===== src/rtl/video_pkg.sv =====
// Shared encodings for the line render scheduler: FSM states, renderer indices, budget width.
package video_pkg;

  localparam int NUM_REQ  = 3;
  localparam int IDX_W    = 2;
  localparam int BUDGET_W = 11;

  localparam logic [1:0] ST_IDLE  = 2'd0;
  localparam logic [1:0] ST_ISSUE = 2'd1;
  localparam logic [1:0] ST_WAIT  = 2'd2;

  typedef logic [IDX_W-1:0] req_idx_t;

  localparam req_idx_t REQ_L0  = 2'd0;
  localparam req_idx_t REQ_L1  = 2'd1;
  localparam req_idx_t REQ_SPR = 2'd2;

endpackage


===== src/rtl/render_req_pick.sv =====
// Combinational pick of the lowest enabled renderer index at or above base.
// Zero latency; no handshake, vld=0 when nothing qualifies.
module render_req_pick
  import video_pkg::*;
(
  input  logic [NUM_REQ-1:0] en,
  input  req_idx_t           base,
  output req_idx_t           idx,
  output logic               vld
);

  // Scan high to low so the lowest qualifying index is the last one written.
  always_comb begin
    idx = '0;
    vld = 1'b0;
    for (int i = NUM_REQ - 1; i >= 0; i--) begin
      if (en[i] && (i >= int'(base))) begin
        idx = req_idx_t'(i);
        vld = 1'b1;
      end
    end
  end

endmodule


===== src/rtl/line_render_scheduler.sv =====
// Per-line renderer sequencer: start at LS+1, next start at done+1, line_done at last done+1.
// Renderers are never stalled; overruns (budget or late line) are aborted and flagged sticky.
module line_render_scheduler
  import video_pkg::*;
#(
  parameter int V_LINES     = 480,
  parameter int LINE_BUDGET = 1550
) (
  input  logic               clk,
  input  logic               rst_n,
  input  logic               next_frame,
  input  logic               next_line,
  input  logic [8:0]         display_line_idx,
  input  logic [NUM_REQ-1:0] layer_en,
  input  logic [NUM_REQ-1:0] render_done,
  output logic [NUM_REQ-1:0] render_start,
  output logic               render_abort,
  output logic [8:0]         render_line,
  output logic               lb_wr_sel,
  output logic               line_done,
  output logic               overrun,
  input  logic               overrun_clr
);

  // Counter is 0 in the first cycle after LS, so this value is hit at LS+LINE_BUDGET-1.
  localparam logic [BUDGET_W-1:0] ABORT_CNT = BUDGET_W'(LINE_BUDGET - 2);
  localparam logic [8:0]          LAST_LINE = 9'(V_LINES - 1);

  logic [1:0]          state_q, state_d;
  req_idx_t            cur_q, cur_d;
  req_idx_t            pick_base, pick_idx;
  logic                pick_vld;
  logic [NUM_REQ-1:0]  en_q, pick_en;
  logic [BUDGET_W-1:0] cnt_q;
  logic                ls, busy, done_cur, budget_hit, line_done_d;

  assign ls         = next_line | next_frame;
  assign busy       = (state_q != ST_IDLE);
  assign done_cur   = (state_q == ST_WAIT) && render_done[cur_q];
  assign budget_hit = busy && (cnt_q == ABORT_CNT);

  // At LS the fresh enables are not yet latched, so pick from the live inputs.
  assign pick_en   = ls ? layer_en : en_q;
  assign pick_base = ls ? req_idx_t'(0) : cur_q + req_idx_t'(1);

  render_req_pick u_pick (
    .en   (pick_en),
    .base (pick_base),
    .idx  (pick_idx),
    .vld  (pick_vld)
  );

  always_comb begin
    state_d      = state_q;
    cur_d        = cur_q;
    render_abort = 1'b0;
    line_done_d  = 1'b0;
    if (ls) begin
      render_abort = busy;
      if (pick_vld) begin
        state_d = ST_ISSUE;
        cur_d   = pick_idx;
      end else begin
        state_d     = ST_IDLE;
        line_done_d = 1'b1;
      end
    end else if (done_cur && !pick_vld) begin
      state_d     = ST_IDLE;
      line_done_d = 1'b1;
    end else if (budget_hit) begin
      state_d      = ST_IDLE;
      render_abort = 1'b1;
    end else if (done_cur) begin
      state_d = ST_ISSUE;
      cur_d   = pick_idx;
    end else if (state_q == ST_ISSUE) begin
      state_d = ST_WAIT;
    end
  end

  always_comb begin
    render_start = '0;
    if (state_q == ST_ISSUE) render_start[cur_q] = 1'b1;
  end

  always_ff @(posedge clk or negedge rst_n) begin
    if (!rst_n) begin
      state_q     <= ST_IDLE;
      cur_q       <= '0;
      en_q        <= '0;
      cnt_q       <= '0;
      render_line <= '0;
      lb_wr_sel   <= 1'b0;
      line_done   <= 1'b0;
      overrun     <= 1'b0;
    end else begin
      state_q   <= state_d;
      cur_q     <= cur_d;
      line_done <= line_done_d;
      if (ls) begin
        en_q      <= layer_en;
        lb_wr_sel <= ~lb_wr_sel;
        cnt_q     <= '0;
        if (next_frame || (display_line_idx == LAST_LINE)) render_line <= '0;
        else                                               render_line <= display_line_idx + 9'd1;
      end else if (busy && (cnt_q != '1)) begin
        cnt_q <= cnt_q + BUDGET_W'(1);
      end
      if (render_abort)     overrun <= 1'b1;
      else if (overrun_clr) overrun <= 1'b0;
    end
  end

endmodule


===== config.mk =====
export PLATFORM = asap7
export DESIGN_NAME = line_render_scheduler
export DESIGN_NICKNAME = d
export VERILOG_FILES = /design/src/rtl/video_pkg.sv /design/src/rtl/render_req_pick.sv /design/src/rtl/line_render_scheduler.sv
export SDC_FILE = /design/constraint.sdc
export NUM_CORES = 1
export LEC_CHECK = 0
export BUFFER_PORTS_ARGS = -buffer_cell BUFx2_ASAP7_75t_R
export CORE_MARGIN = 1
export CORE_UTILIZATION = 50
export CORNER = TC
export DETAILED_ROUTE_END_ITERATION = 16
export HOLD_SLACK_MARGIN = 8.0
export PLACE_DENSITY = 0.74
export SLEW_MARGIN = 10
export SYNTH_ARGS = -nofsm -noshare
export SYNTH_HDL_FRONTEND = slang
export SYNTH_SLANG_ARGS = --single-unit

===== constraint.sdc =====
# times in ps, capacitances in fF
create_clock -name clk -period 357 [get_ports clk]
set_input_delay 53.55 -clock clk [delete_from_list [all_inputs] [get_ports clk]]
set_output_delay 53.55 -clock clk [all_outputs]
set_load 0.5 [all_outputs]

==> impl_metrics.yaml, run 1 <==
route:
  drtIter0Drc: 28
  drt_pass1_iterations: 2
  num_vias: 1852
  route.detailed.drc: 0
  via_per_inst: 5.94
  antenna_left: 0
  routed_wl_um: 435
  routedWlPerCell_um: 1.39
clock_tree:
  cts_buffers: 5
  cts_max_path_buffers: 2
  clock_latency_ps: 50
  cts.sinks: 30
  cts-root-buf: "BUFx2"
  h-tree-depth: 2
  ctsHoldBuffers: 0
  path_clk_slew_ps: 29
  tritoncts: "done"
logic_synthesis:
  synthTopCellsByArea: "DFFASRHQNx1, INVx1, XNOR2x2"
  synth_area_per_cell_um2: 0.145
  async_flop_share_pct: 100
  syn-cell-area_um2: 27.0
  synth_warnings: 1
  synth_top_area_cell: "DFFASRHQNx1"
  synth_ff_type: "DFFASRHQNx1"
  postSynthCellCount: 186
  synth_top_area_share_pct: 42.2
  ys_types: 35
  ys_ff_latch: 30
  yosysSeqAreaShare_pct: 42.2
floorplanning:
  dieArea_um2: 87.3
  die_h_um: 9.34
  core_area_um2: 51.2
  die_x_um: 9.34
  design.portCount: 36
  core.rowCount: 26
  start_util_pct: 52.7
global_routing:
  globalRouteOverflowTotal: 0
  grt_pass1_wl_um: 744
  grt_max_degree: 31
  grt_usage_pct: 6.64
  grt_pass1_vias: 1776
critical_path:
  cp_max_fo: 7
  worstPathArrival_ps: 297
  required_ps: 303
  critPathKind: "reg2out"
  critPathTopFamily: "flip-flops"
  crit_path_end_kind: "output port"
  cp_cell_sequence: "BUFx6f -> XOR2x2 -> OA22x2 -> AND4x2 -> AO21x2 -> NAND2x2 -> BUFx3"
  slowest_delay_ps: 65
  startpoint_type: "flip-flop"
  slowest_stage: "DFFASRHQNx1"
  cp_num_buf_inv: 2
pwr:
  p_total_mw: 0.212
  cellLeakagePower_nw: 22.6
  pwr_density_cell_nw_per_um2: 6390
  vdd_drop_max_uv: 1580
final_layout:
  syn2layout_area_growth_pct: 23.2
  n_antenna_cell: 0
  fillerInstances: 308
  drive_gt1_share_pct: 38.1
  final_nets: 279
  final_util_pct: 64.9
place:
  port_buffers: 35
  pre_cts_slack_ps: 48.3
  hpwl_um: 337
  gp_congestion: 0.538
run_status:
  status: "finished clean"
timing:
  hold_viol: 0
  fin_ws_ps: 6.82
  slew_headroom_pct: 59.0
  fmax_ghz: 2.86
  fin_crit_sh_pct: 98.1
  finClkSkew_ps: 4.78
  fin_crit_ps: 350
  final-setup-viol-count: 0
  slew_violations: 0
  fin_setup_tns_ps: 0
  tightestPinTransition_ps: 131
job:
  maxCapViolCount: 0
hold_path:
  hp-class: "in2reg"
registers in the layout, summed over array words and instances (netlist names):
signal and flops:
lb_wr_sel 1, overrun 1, cnt_q 11, cur_q 2, render_line 9, state_q 2, en_q 3, line_done 1
metal layers:
metal | part of all wire, % | GRT usage, % | wire [um] | vias up
M1 | - | - | - | 728
M2 | 39 | 14.5 | 168 | 1007
M3 | 47 | 12.5 | 206 | 87
M4 | 7.4 | 1.69 | 32 | 30
M5 | 6.4 | 4.11 | 28 | 0
M6 | 0 | 0 | 0 | 0
M7 | 0 | 0 | 0 | -
report_power, final:
group	leakage [nW]	internal (mW)	switching (mW)
clock network	0.955	0.0379	0.0327
registers	4.68	0.0754	0.00518
logic	17.0	0.0314	0.0296
total	22.6	0.145	0.0675
placed cells by master (no fill, tap or decap):
cell type and instances:
AND5x2 1, OA31x2 2, NAND2x1 10, AND3x1 12, XNOR2x2 8, AO211x2 1
XNOR2x1 3, AO21x1 3, OR2x2 2, BUFx3 9, NAND2x2 2, BUFx10 1
OA211x2 4, OR4x2 2, DFFASRHQNx1 30, AND4x2 2, AND2x2 9, AND5x1 2
BUFx6f 1, AND4x1 1, TIEHIx1 30, BUFx2 40, NOR3x1 2, AO21x2 1
OR3x1 12, BUFx8 1, OA21x2 5, OR2x4 1, OAI21x1 6, OR4x1 1
XOR2x2 3, OA22x2 1, INVx1 31, NOR2x1 7, AND3x2 3, OAI22x1 8
AOI21x1 3
cells by family (layout without fill, tap and decap cells):
group | after synthesis | after routing | share of synthesized area (%)
AOI/OAI and AO/OA | 34 | 34 | 16.2
xor gates and xnor gates | 14 | 14 | 8.49
DFF | 30 | 30 | 42.2
and+or+nand+nor | 69 | 69 | 25.1
buffers and inverters | 38 | 83 | 7.84
other | 1 | 30 | 0.162
final timing paths:
| path | start | to | slack [ps] | cells past startpoint |
|---|---|---|---|---|
| max | cur_q[1] | render_abort | 7 | 7 |
| min | layer_en[0] | en_q[0] | 17 | 3 |
| max reg2reg | state_q[1] | cnt_q[7] | 83 | 5 |
| min reg2reg | render_line[1] | render_line[1] | 55 | 1 |
| max in group asynchronous | rst_n | render_line[3] | 306 | 1 |
| min in group asynchronous | rst_n | render_line[0] | 22 | 1 |
layout make-up:
type                    instances  area, um^2  area share (%)
clock buffers                   8       0.816            2.46
multi-input cells             117        13.4            40.5
repair buffers                 44        3.41            10.3
well taps                      52        1.52            4.56
tie cells                      30        1.31            3.95
inverters                      31        1.36            4.08
flip-flops and latches         30        11.4            34.2
metrics by stage:
| step | hold slack (ps) | instance area (um^2) | std cells |
|---|---|---|---|
| 6_report | 16.6 | 33.2 | 312 |
| 5_1_grt | 13.6 | 33.2 | 312 |
| 4_1_cts | 14.3 | 32.9 | 308 |
| 3_5_place_dp | 56.7 | 31.8 | 298 |
| 3_3_place_gp | 56.4 | 31.8 | 298 |
| 2_1_floorplan | 32.4 | 28.2 | 215 |
synth_stat cells (2+ instances only):
library cell,number
OA21x2,5
AND2x2,9
AND5x1,2
OR4x2,2
OR3x1,12
NOR3x1,2
NAND2x1,10
DFFASRHQNx1,30
INVx1,31
XNOR2x1,3
XNOR2x2,8
AND3x2,3
NOR2x1,7
OAI21x1,6
OA211x2,4
AOI21x1,3
OAI22x1,8
XOR2x2,3
NAND2x2,2
OA31x2,2
BUFx2,2
BUFx6f,3
BUFx3,2
AND3x1,12
OR2x2,2
AND4x2,2
AO21x1,3
what timing repair did:
| item | CTS | global route |
|---|---|---|
| pin swaps | 0 | 4 |
| setup buffers | 2 | 4 |
| cloned | 0 | 0 |
| setup endpoints to repair | 1 | 1 |
| gates resized for setup | 0 | 1 |
worst register-to-register path: cells and delay by family, from the launching register on:
family	cells	stage delay, ps
xor+xnor	1	23
compound gates	1	51
flops	1	79
simple gates	3	103
Power figures use the tool's default switching activity.
==> run 2: changes to the inputs <==
--- a/config.mk
+++ b/config.mk
@@ -15,4 +15,6 @@
 export SLEW_MARGIN = 10
 export SYNTH_ARGS = -nofsm -noshare
 export SYNTH_HDL_FRONTEND = slang
+export SYNTH_HIERARCHICAL = 1
+export SYNTH_MINIMUM_KEEP_SIZE = 0
 export SYNTH_SLANG_ARGS = --single-unit
==> run 2 against run 1 <==
  * The flow now finishes with violations (setup timing)
  * Sequential power rose by 1%
  * Synthesized cell count rose by 2.2%
  * Worst setup slack got worse by 15 ps
  * Critical path depth rose by 1
  * Wire length rose by 2.8%
  * Clock skew rose by 0.89 ps
  * Critical endpoint unchanged
  * Largest cell class unchanged
  * Highest routed layer unchanged
==> impl_metrics.yaml, run 2 <==
run_status:
  status: "finished, violations left"
  violations: "setup timing"
floorplanning:
  core_area_um2: 50.8
  die_x_um: 9.27
  die_h_um: 9.27
  core.rowCount: 26
  start_util_pct: 52.0
  dieArea_um2: 85.9
  design.portCount: 36
logic_synthesis:
  synth_ff_type: "DFFASRHQNx1"
  synth_top_area_cell: "DFFASRHQNx1"
  async_flop_share_pct: 100
  synth_commonest_cells: "INVx1, DFFASRHQNx1, AND2x2, NOR2x1, OR3x1"
  synth_area_per_cell_um2: 0.139
  synth_xor_area_share_pct: 8.06
  synth_compound_area_share_pct: 16.8
  synthAdderAreaFrac_pct: 0
  synth-simple-area-share_pct: 24.8
  ys_ff_latch: 30
  synth_top_area_share_pct: 43.1
  synth_most_common_cell: "INVx1"
  synth_warnings: 33
  postSynthCellCount: 190
  ys_types: 31
  synthTopCellsByArea: "DFFASRHQNx1, INVx1, AND2x2"
  synth_comb_area_leader: "simple AND/OR/NAND/NOR gates"
  syn-cell-area_um2: 26.4
  yosysSeqAreaShare_pct: 43.1
pwr:
  power_frac_clock_pct: 32.6
  p_total_mw: 0.219
  combinationalPowerShare_pct: 30.3
  pwr_density_cell_nw_per_um2: 6690
  switching_share_pct: 32.4
  p_int_mw: 0.148
  p_seq_share_pct: 37.1
  vdd_drop_max_uv: 1710
  cellLeakagePower_nw: 22.3
  switching_power_mw: 0.0709
clock_tree:
  tritoncts: "done"
  cts_max_path_buffers: 2
  path_clk_slew_ps: 31
  h-tree-depth: 2
  ctsHoldBuffers: 0
  cts_buffers: 5
  cts-root-buf: "BUFx2"
  cts.sinks: 30
  clock_latency_ps: 51
route:
  num_vias: 1888
  routed_wl_um: 447
  antenna_left: 0
  routedWlPerCell_um: 1.42
  drt_pass1_iterations: 3
  route.detailed.drc: 0
  drtIter0Drc: 35
  via_per_inst: 5.99
critical_path:
  required_ps: 303
  startpoint_type: "flip-flop"
  cp_cell_sequence: "XOR2x2 -> AND2x4 -> INVx3 -> AO21x1 -> AO21x2 -> OR3x1 -> AO22x2 -> BUFx3"
  crit_end: "render_abort"
  worstPathArrival_ps: 312
  critPathKind: "reg2out"
  slowest_delay_ps: 68
  r2r-end: "cnt_q[9]"
  worst-r2r-setup-slack_ps: 79
  cp_num_buf_inv: 2
  crit_path_end_kind: "output port"
  worstRegToRegCells: 5
  slowest_stage: "DFFASRHQNx1"
  r2r_start: "cnt_q[0]"
  path_depth: 8
  critPathTopFamily: "compound AO/OA/AOI/OAI gates"
  cp_max_fo: 4
  cp-startpoint: "cur_q[0]"
timing:
  rsz0062_at_grt: "yes"
  fin_ws_ps: -8.40
  fmax_ghz: 2.74
  fin_crit_sh_pct: 102
  final-setup-viol-count: 1
  fin_crit_ps: 365
  slew_headroom_pct: 58.6
  slew_violations: 0
  tightestPinTransition_ps: 133
  hold_viol: 0
  finClkSkew_ps: 5.67
final_layout:
  drive_gt1_share_pct: 35.7
  n_antenna_cell: 0
  final_nets: 282
  syn2layout_area_growth_pct: 24.1
  final_cell_mix: "BUFx2, INVx1, DFFASRHQNx1, TIEHIx1, NOR2x1"
  largest_reg_flops: 11
  layout_commonest_cell: "BUFx2"
  largest_register: "cnt_q"
  largest_registers: "cnt_q: 11 flops, render_line: 9 flops, en_q: 3 flops"
job:
  maxCapViolCount: 0
global_routing:
  grt_pass1_vias: 1828
  globalRouteOverflowTotal: 0
  grt_max_degree: 31
  grt_pass1_wl_um: 778
  grt_usage_pct: 6.94
place:
  pre_cts_slack_ps: 15.1
  port_buffers: 35
  gp_congestion: 0.526
  hpwl_um: 355
hold_path:
  hp-class: "in2reg"
## run 2: cell count changes after synthesis, sizes merged, moves of 3 or more
cell | before | now
AND2 | 9 | 15
AND3 | 15 | 7
AND4 | 3 | 6
AO21 | 4 | 10
AOI21 | 3 | 6
NAND2 | 12 | 6
NOR2 | 7 | 13
OAI21 | 6 | 2
OAI22 | 8 | 5
OR5 | 0 | 3
## run 2: routing by layer
layer	GRT usage, %	wire length (um)	up-vias	share of wire, %
M6	0	0	0	0
M2	15.2	178	1036	40
M5	3.40	22	0	4.9
M3	13.2	212	86	47
M7	0	0	-	0
M1	-	-	742	-
M4	2.41	33	24	7.4
## run 2: worst register-to-register path: cells and delay by family, from the launching register on
| family | cells | stage delay [ps] |
|---|---|---|
| XOR/XNOR | 1 | 37 |
| AND/OR/NAND/NOR | 4 | 148 |
| flip-flops | 1 | 81 |
## run 2: worst min-delay path by stage
stage	from	depth (start not counted)	endpoint
floorplan	rst_n	0	cnt_q[0]
global placement	render_line[2]	1	render_line[2]
detailed placement	render_line[2]	1	render_line[2]
CTS	next_frame	2	render_line[6]
global route	next_frame	2	render_line[6]
finish	next_frame	2	render_line[6]
## run 2: layout make-up
cell class / count / area [um^2]
Clock buffer: 8 / 0.816
Fill cell: 296 / 18.0
Inverter: 33 / 1.47
Multi-Input combinational cell: 121 / 13.2
Sequential cell: 30 / 11.4
Tap cell: 52 / 1.52
Tie cell: 30 / 1.31
Timing Repair Buffer: 41 / 3.09
## run 2: power groups by stage
stage | combinational [mW] | sequential, mW | clock, mW
4_1_cts | 0.0666 | 0.0815 | 0.0726
6_report | 0.0663 | 0.0814 | 0.0715
2_1_floorplan | 0.0459 | 0.0833 | 0
3_3_place_gp | 0.0651 | 0.0836 | 0
3_5_place_dp | 0.0655 | 0.0837 | 0
5_1_grt | 0.0704 | 0.0819 | 0.0751
## run 2: timing repair
item / in CTS / in global routing
pin swaps: 4 / 4
hold endpoints to repair: 0 / 0
setup buffers: 0 / 0
setup endpoints to repair: 1 / 1
gates resized for setup: 3 / 1
## run 2: logic make-up after synthesis
group	after synthesis
other cells	1
xor+xnor	13
buf+inv	38
flops	30
simple gates	69
compound gates	39
## run 2: stage by stage
| step | hold slack, ps | setup TNS (ps) | cell area [um^2] | utilization, % | std cells |
|---|---|---|---|---|---|
| final | 12.7 | -8.40 | 32.8 | 64.5 | 315 |
| after global routing | 8.77 | -19.2 | 32.8 | 64.5 | 315 |
| after CTS | 11.4 | -11.7 | 32.8 | 64.5 | 315 |
| after detailed placement | 57.3 | 0 | 31.9 | 62.7 | 307 |
| after global placement | 56.8 | 0 | 31.9 | 62.7 | 307 |
| after floorplan | 32.4 | 0 | 27.7 | - | 219 |
==> run 3: changes to the inputs <==
==> constraint.sdc (replaced) <==
# times in ps, capacitances in fF
create_clock -name clk -period 357 [get_ports clk]
set_input_delay 35.7 -clock clk [delete_from_list [all_inputs] [get_ports clk]]
set_output_delay 35.7 -clock clk [all_outputs]
set_load 0.5 [all_outputs]
==> run 3 against run 2 <==
  * The run now ends clean
  * Clock skew decreased by 0.13 ps
  * Combinational power barely moved
  * Clock-buffer cell count is the same
  * Register-to-register slack about the same
  * Wire length rose by 3.6%
  * Non-clock buffer count grew 6
  * Core utilization rose by 0.63 points
  * Largest power group unchanged
  * Maximum frequency grew 5.4%
  * Highest routed layer unchanged
  * Via count increased by 0.37%
==> impl_metrics.yaml, run 3 (synthesized netlist as in run 2, its figures left out) <==
timing:
  finClkSkew_ps: 5.54
  hold_viol: 0
  tightestPinTransition_ps: 137
  whs_ps: 12.7
  rsz0062_at_grt: "no"
  fin_setup_tns_ps: 0
  slew_headroom_pct: 57.1
  final-setup-viol-count: 0
  fmax_ghz: 2.88
  slew_violations: 0
  fin_crit_sh_pct: 97.1
  fin_crit_ps: 347
pwr:
  vdd_drop_max_uv: 1640
  pwr_density_cell_nw_per_um2: 6630
  cellLeakagePower_nw: 22.4
floorplanning:
  core.rowCount: 26
  die_h_um: 9.27
  core_area_um2: 50.8
  design.portCount: 36
  start_util_pct: 52.0
  die_x_um: 9.27
  dieArea_um2: 85.9
global_routing:
  grt_pass1_wl_um: 790
  grt_pass1_vias: 1783
  grt_max_degree: 31
  grt_usage_pct: 7.08
  globalRouteOverflowTotal: 0
job:
  maxCapViolCount: 0
clock_tree:
  cts.sinks: 30
  clock_latency_ps: 51
  path_clk_slew_ps: 30
  h-tree-depth: 2
  cts_buffers: 5
  tritoncts: "done"
  cts-root-buf: "BUFx2"
  cts_max_path_buffers: 2
route:
  wl_m3_um: 218
  routedWlPerCell_um: 1.44
  routed_wl_um: 463
  num_vias: 1895
  m4_length_um: 37
  antenna_left: 0
  via_per_inst: 5.90
  drt_pass1_iterations: 2
  drtIter0Drc: 33
  highest_layer: "M5"
  drt-m2-wl_um: 188
  route.detailed.drc: 0
critical_path:
  slowest_delay_ps: 67
  worstPathArrival_ps: 311
  crit_path_end_kind: "output port"
  critPathKind: "reg2out"
  required_ps: 321
  cp_max_fo: 4
  startpoint_type: "flip-flop"
  slowest_stage: "DFFASRHQNx1"
  cp_cell_sequence: "XOR2x2 -> AND2x2 -> INVx2 -> AO21x1 -> AO21x2 -> OR3x1 -> AO22x2 -> BUFx2"
final_layout:
  final_util_pct: 65.2
  largest_registers: "cnt_q: 11 flops, render_line: 9 flops, en_q: 3 flops"
  layout_commonest_cell: "BUFx2"
  stdcell_count: 321
  n_antenna_cell: 0
  drive_gt1_share_pct: 37.2
  largest_register: "cnt_q"
  largest_reg_flops: 11
  final_nets: 288
  final_cell_area_um2: 33.1
  final_cell_mix: "BUFx2, INVx1, DFFASRHQNx1, TIEHIx1"
  syn2layout_area_growth_pct: 25.3
place:
  placed_cell_area_um2: 31.6
  port_buffers: 35
  hpwl_um: 351
  gp_congestion: 0.539
  dpl.cell_count: 304
hold_path:
  hp-class: "in2reg"
run_status:
  status: "finished clean"
[run 3: cell types whose count changed in the layout (fill, tap and decap cells not counted), sizes merged]
cell,before,now
BUF,49,55
[run 3: final cells by class]
| class | instances | area [um^2] |
|---|---|---|
| clock buffer | 8 | 0.816 |
| fill | 302 | 17.7 |
| inverter | 33 | 1.46 |
| multi-input combinational | 121 | 13.1 |
| sequential | 30 | 11.4 |
| tap | 52 | 1.52 |
| tie | 30 | 1.31 |
| timing repair buffer | 47 | 3.48 |
[run 3: through the flow]
| stage | worst slack, ps | power (mW) |
|---|---|---|
| after global routing | 0.183 | 0.228 |
| after CTS | 7.18 | 0.220 |
| after detailed placement | 30.4 | 0.147 |
| final | 10.3 | 0.219 |
| after floorplan | 27.5 | 0.129 |
| after global placement | 32.8 | 0.147 |
[run 3: final timing paths]
| path | startpoint | to | slack (ps) | depth (start not counted) |
|---|---|---|---|---|
| max in group asynchronous | rst_n | en_q[0] | 305 | 2 |
| worst max register to register | cnt_q[0] | cnt_q[9] | 80 | 5 |
| worst min register to register | render_line[1] | render_line[1] | 56 | 1 |
| min in group asynchronous | rst_n | render_line[3] | 16 | 2 |
| worst max-delay path | cur_q[0] | render_abort | 10 | 8 |
| worst min-delay path | display_line_idx[4] | render_line[4] | 13 | 3 |
[run 3: power by group]
part,total [mW],internal (mW),switching (mW)
Clock,0.0719,0.0379,0.0340
Sequential,0.0813,0.0763,0.00506
Combinational,0.0662,0.0343,0.0320
[run 3: metal layers]
| layer | vias up | global-route usage [%] |
|---|---|---|
| M7 | - | 0 |
| M6 | 0 | 0 |
| M5 | 0 | 2.81 |
| M4 | 22 | 2.74 |
| M3 | 79 | 13.1 |
| M2 | 1039 | 16.3 |
| M1 | 755 | - |
[run 3: worst max-delay path: cells and delay by family (launching register included)]
kind | cells | cell delay (ps)
AOI/OAI and AO/OA | 3 | 77
xor gates and xnor gates | 1 | 38
buffers and inverters | 2 | 29
DFF | 1 | 67
and+or+nand+nor | 2 | 49
[run 3: repair_timing]
item                                    in CTS  in global routing
endpoints found under the setup margin       1                  1
hold buffers                                 5                  3
gates resized for setup                      0                  1
hold endpoints to repair                    31                  3
setup buffers                                1                  0
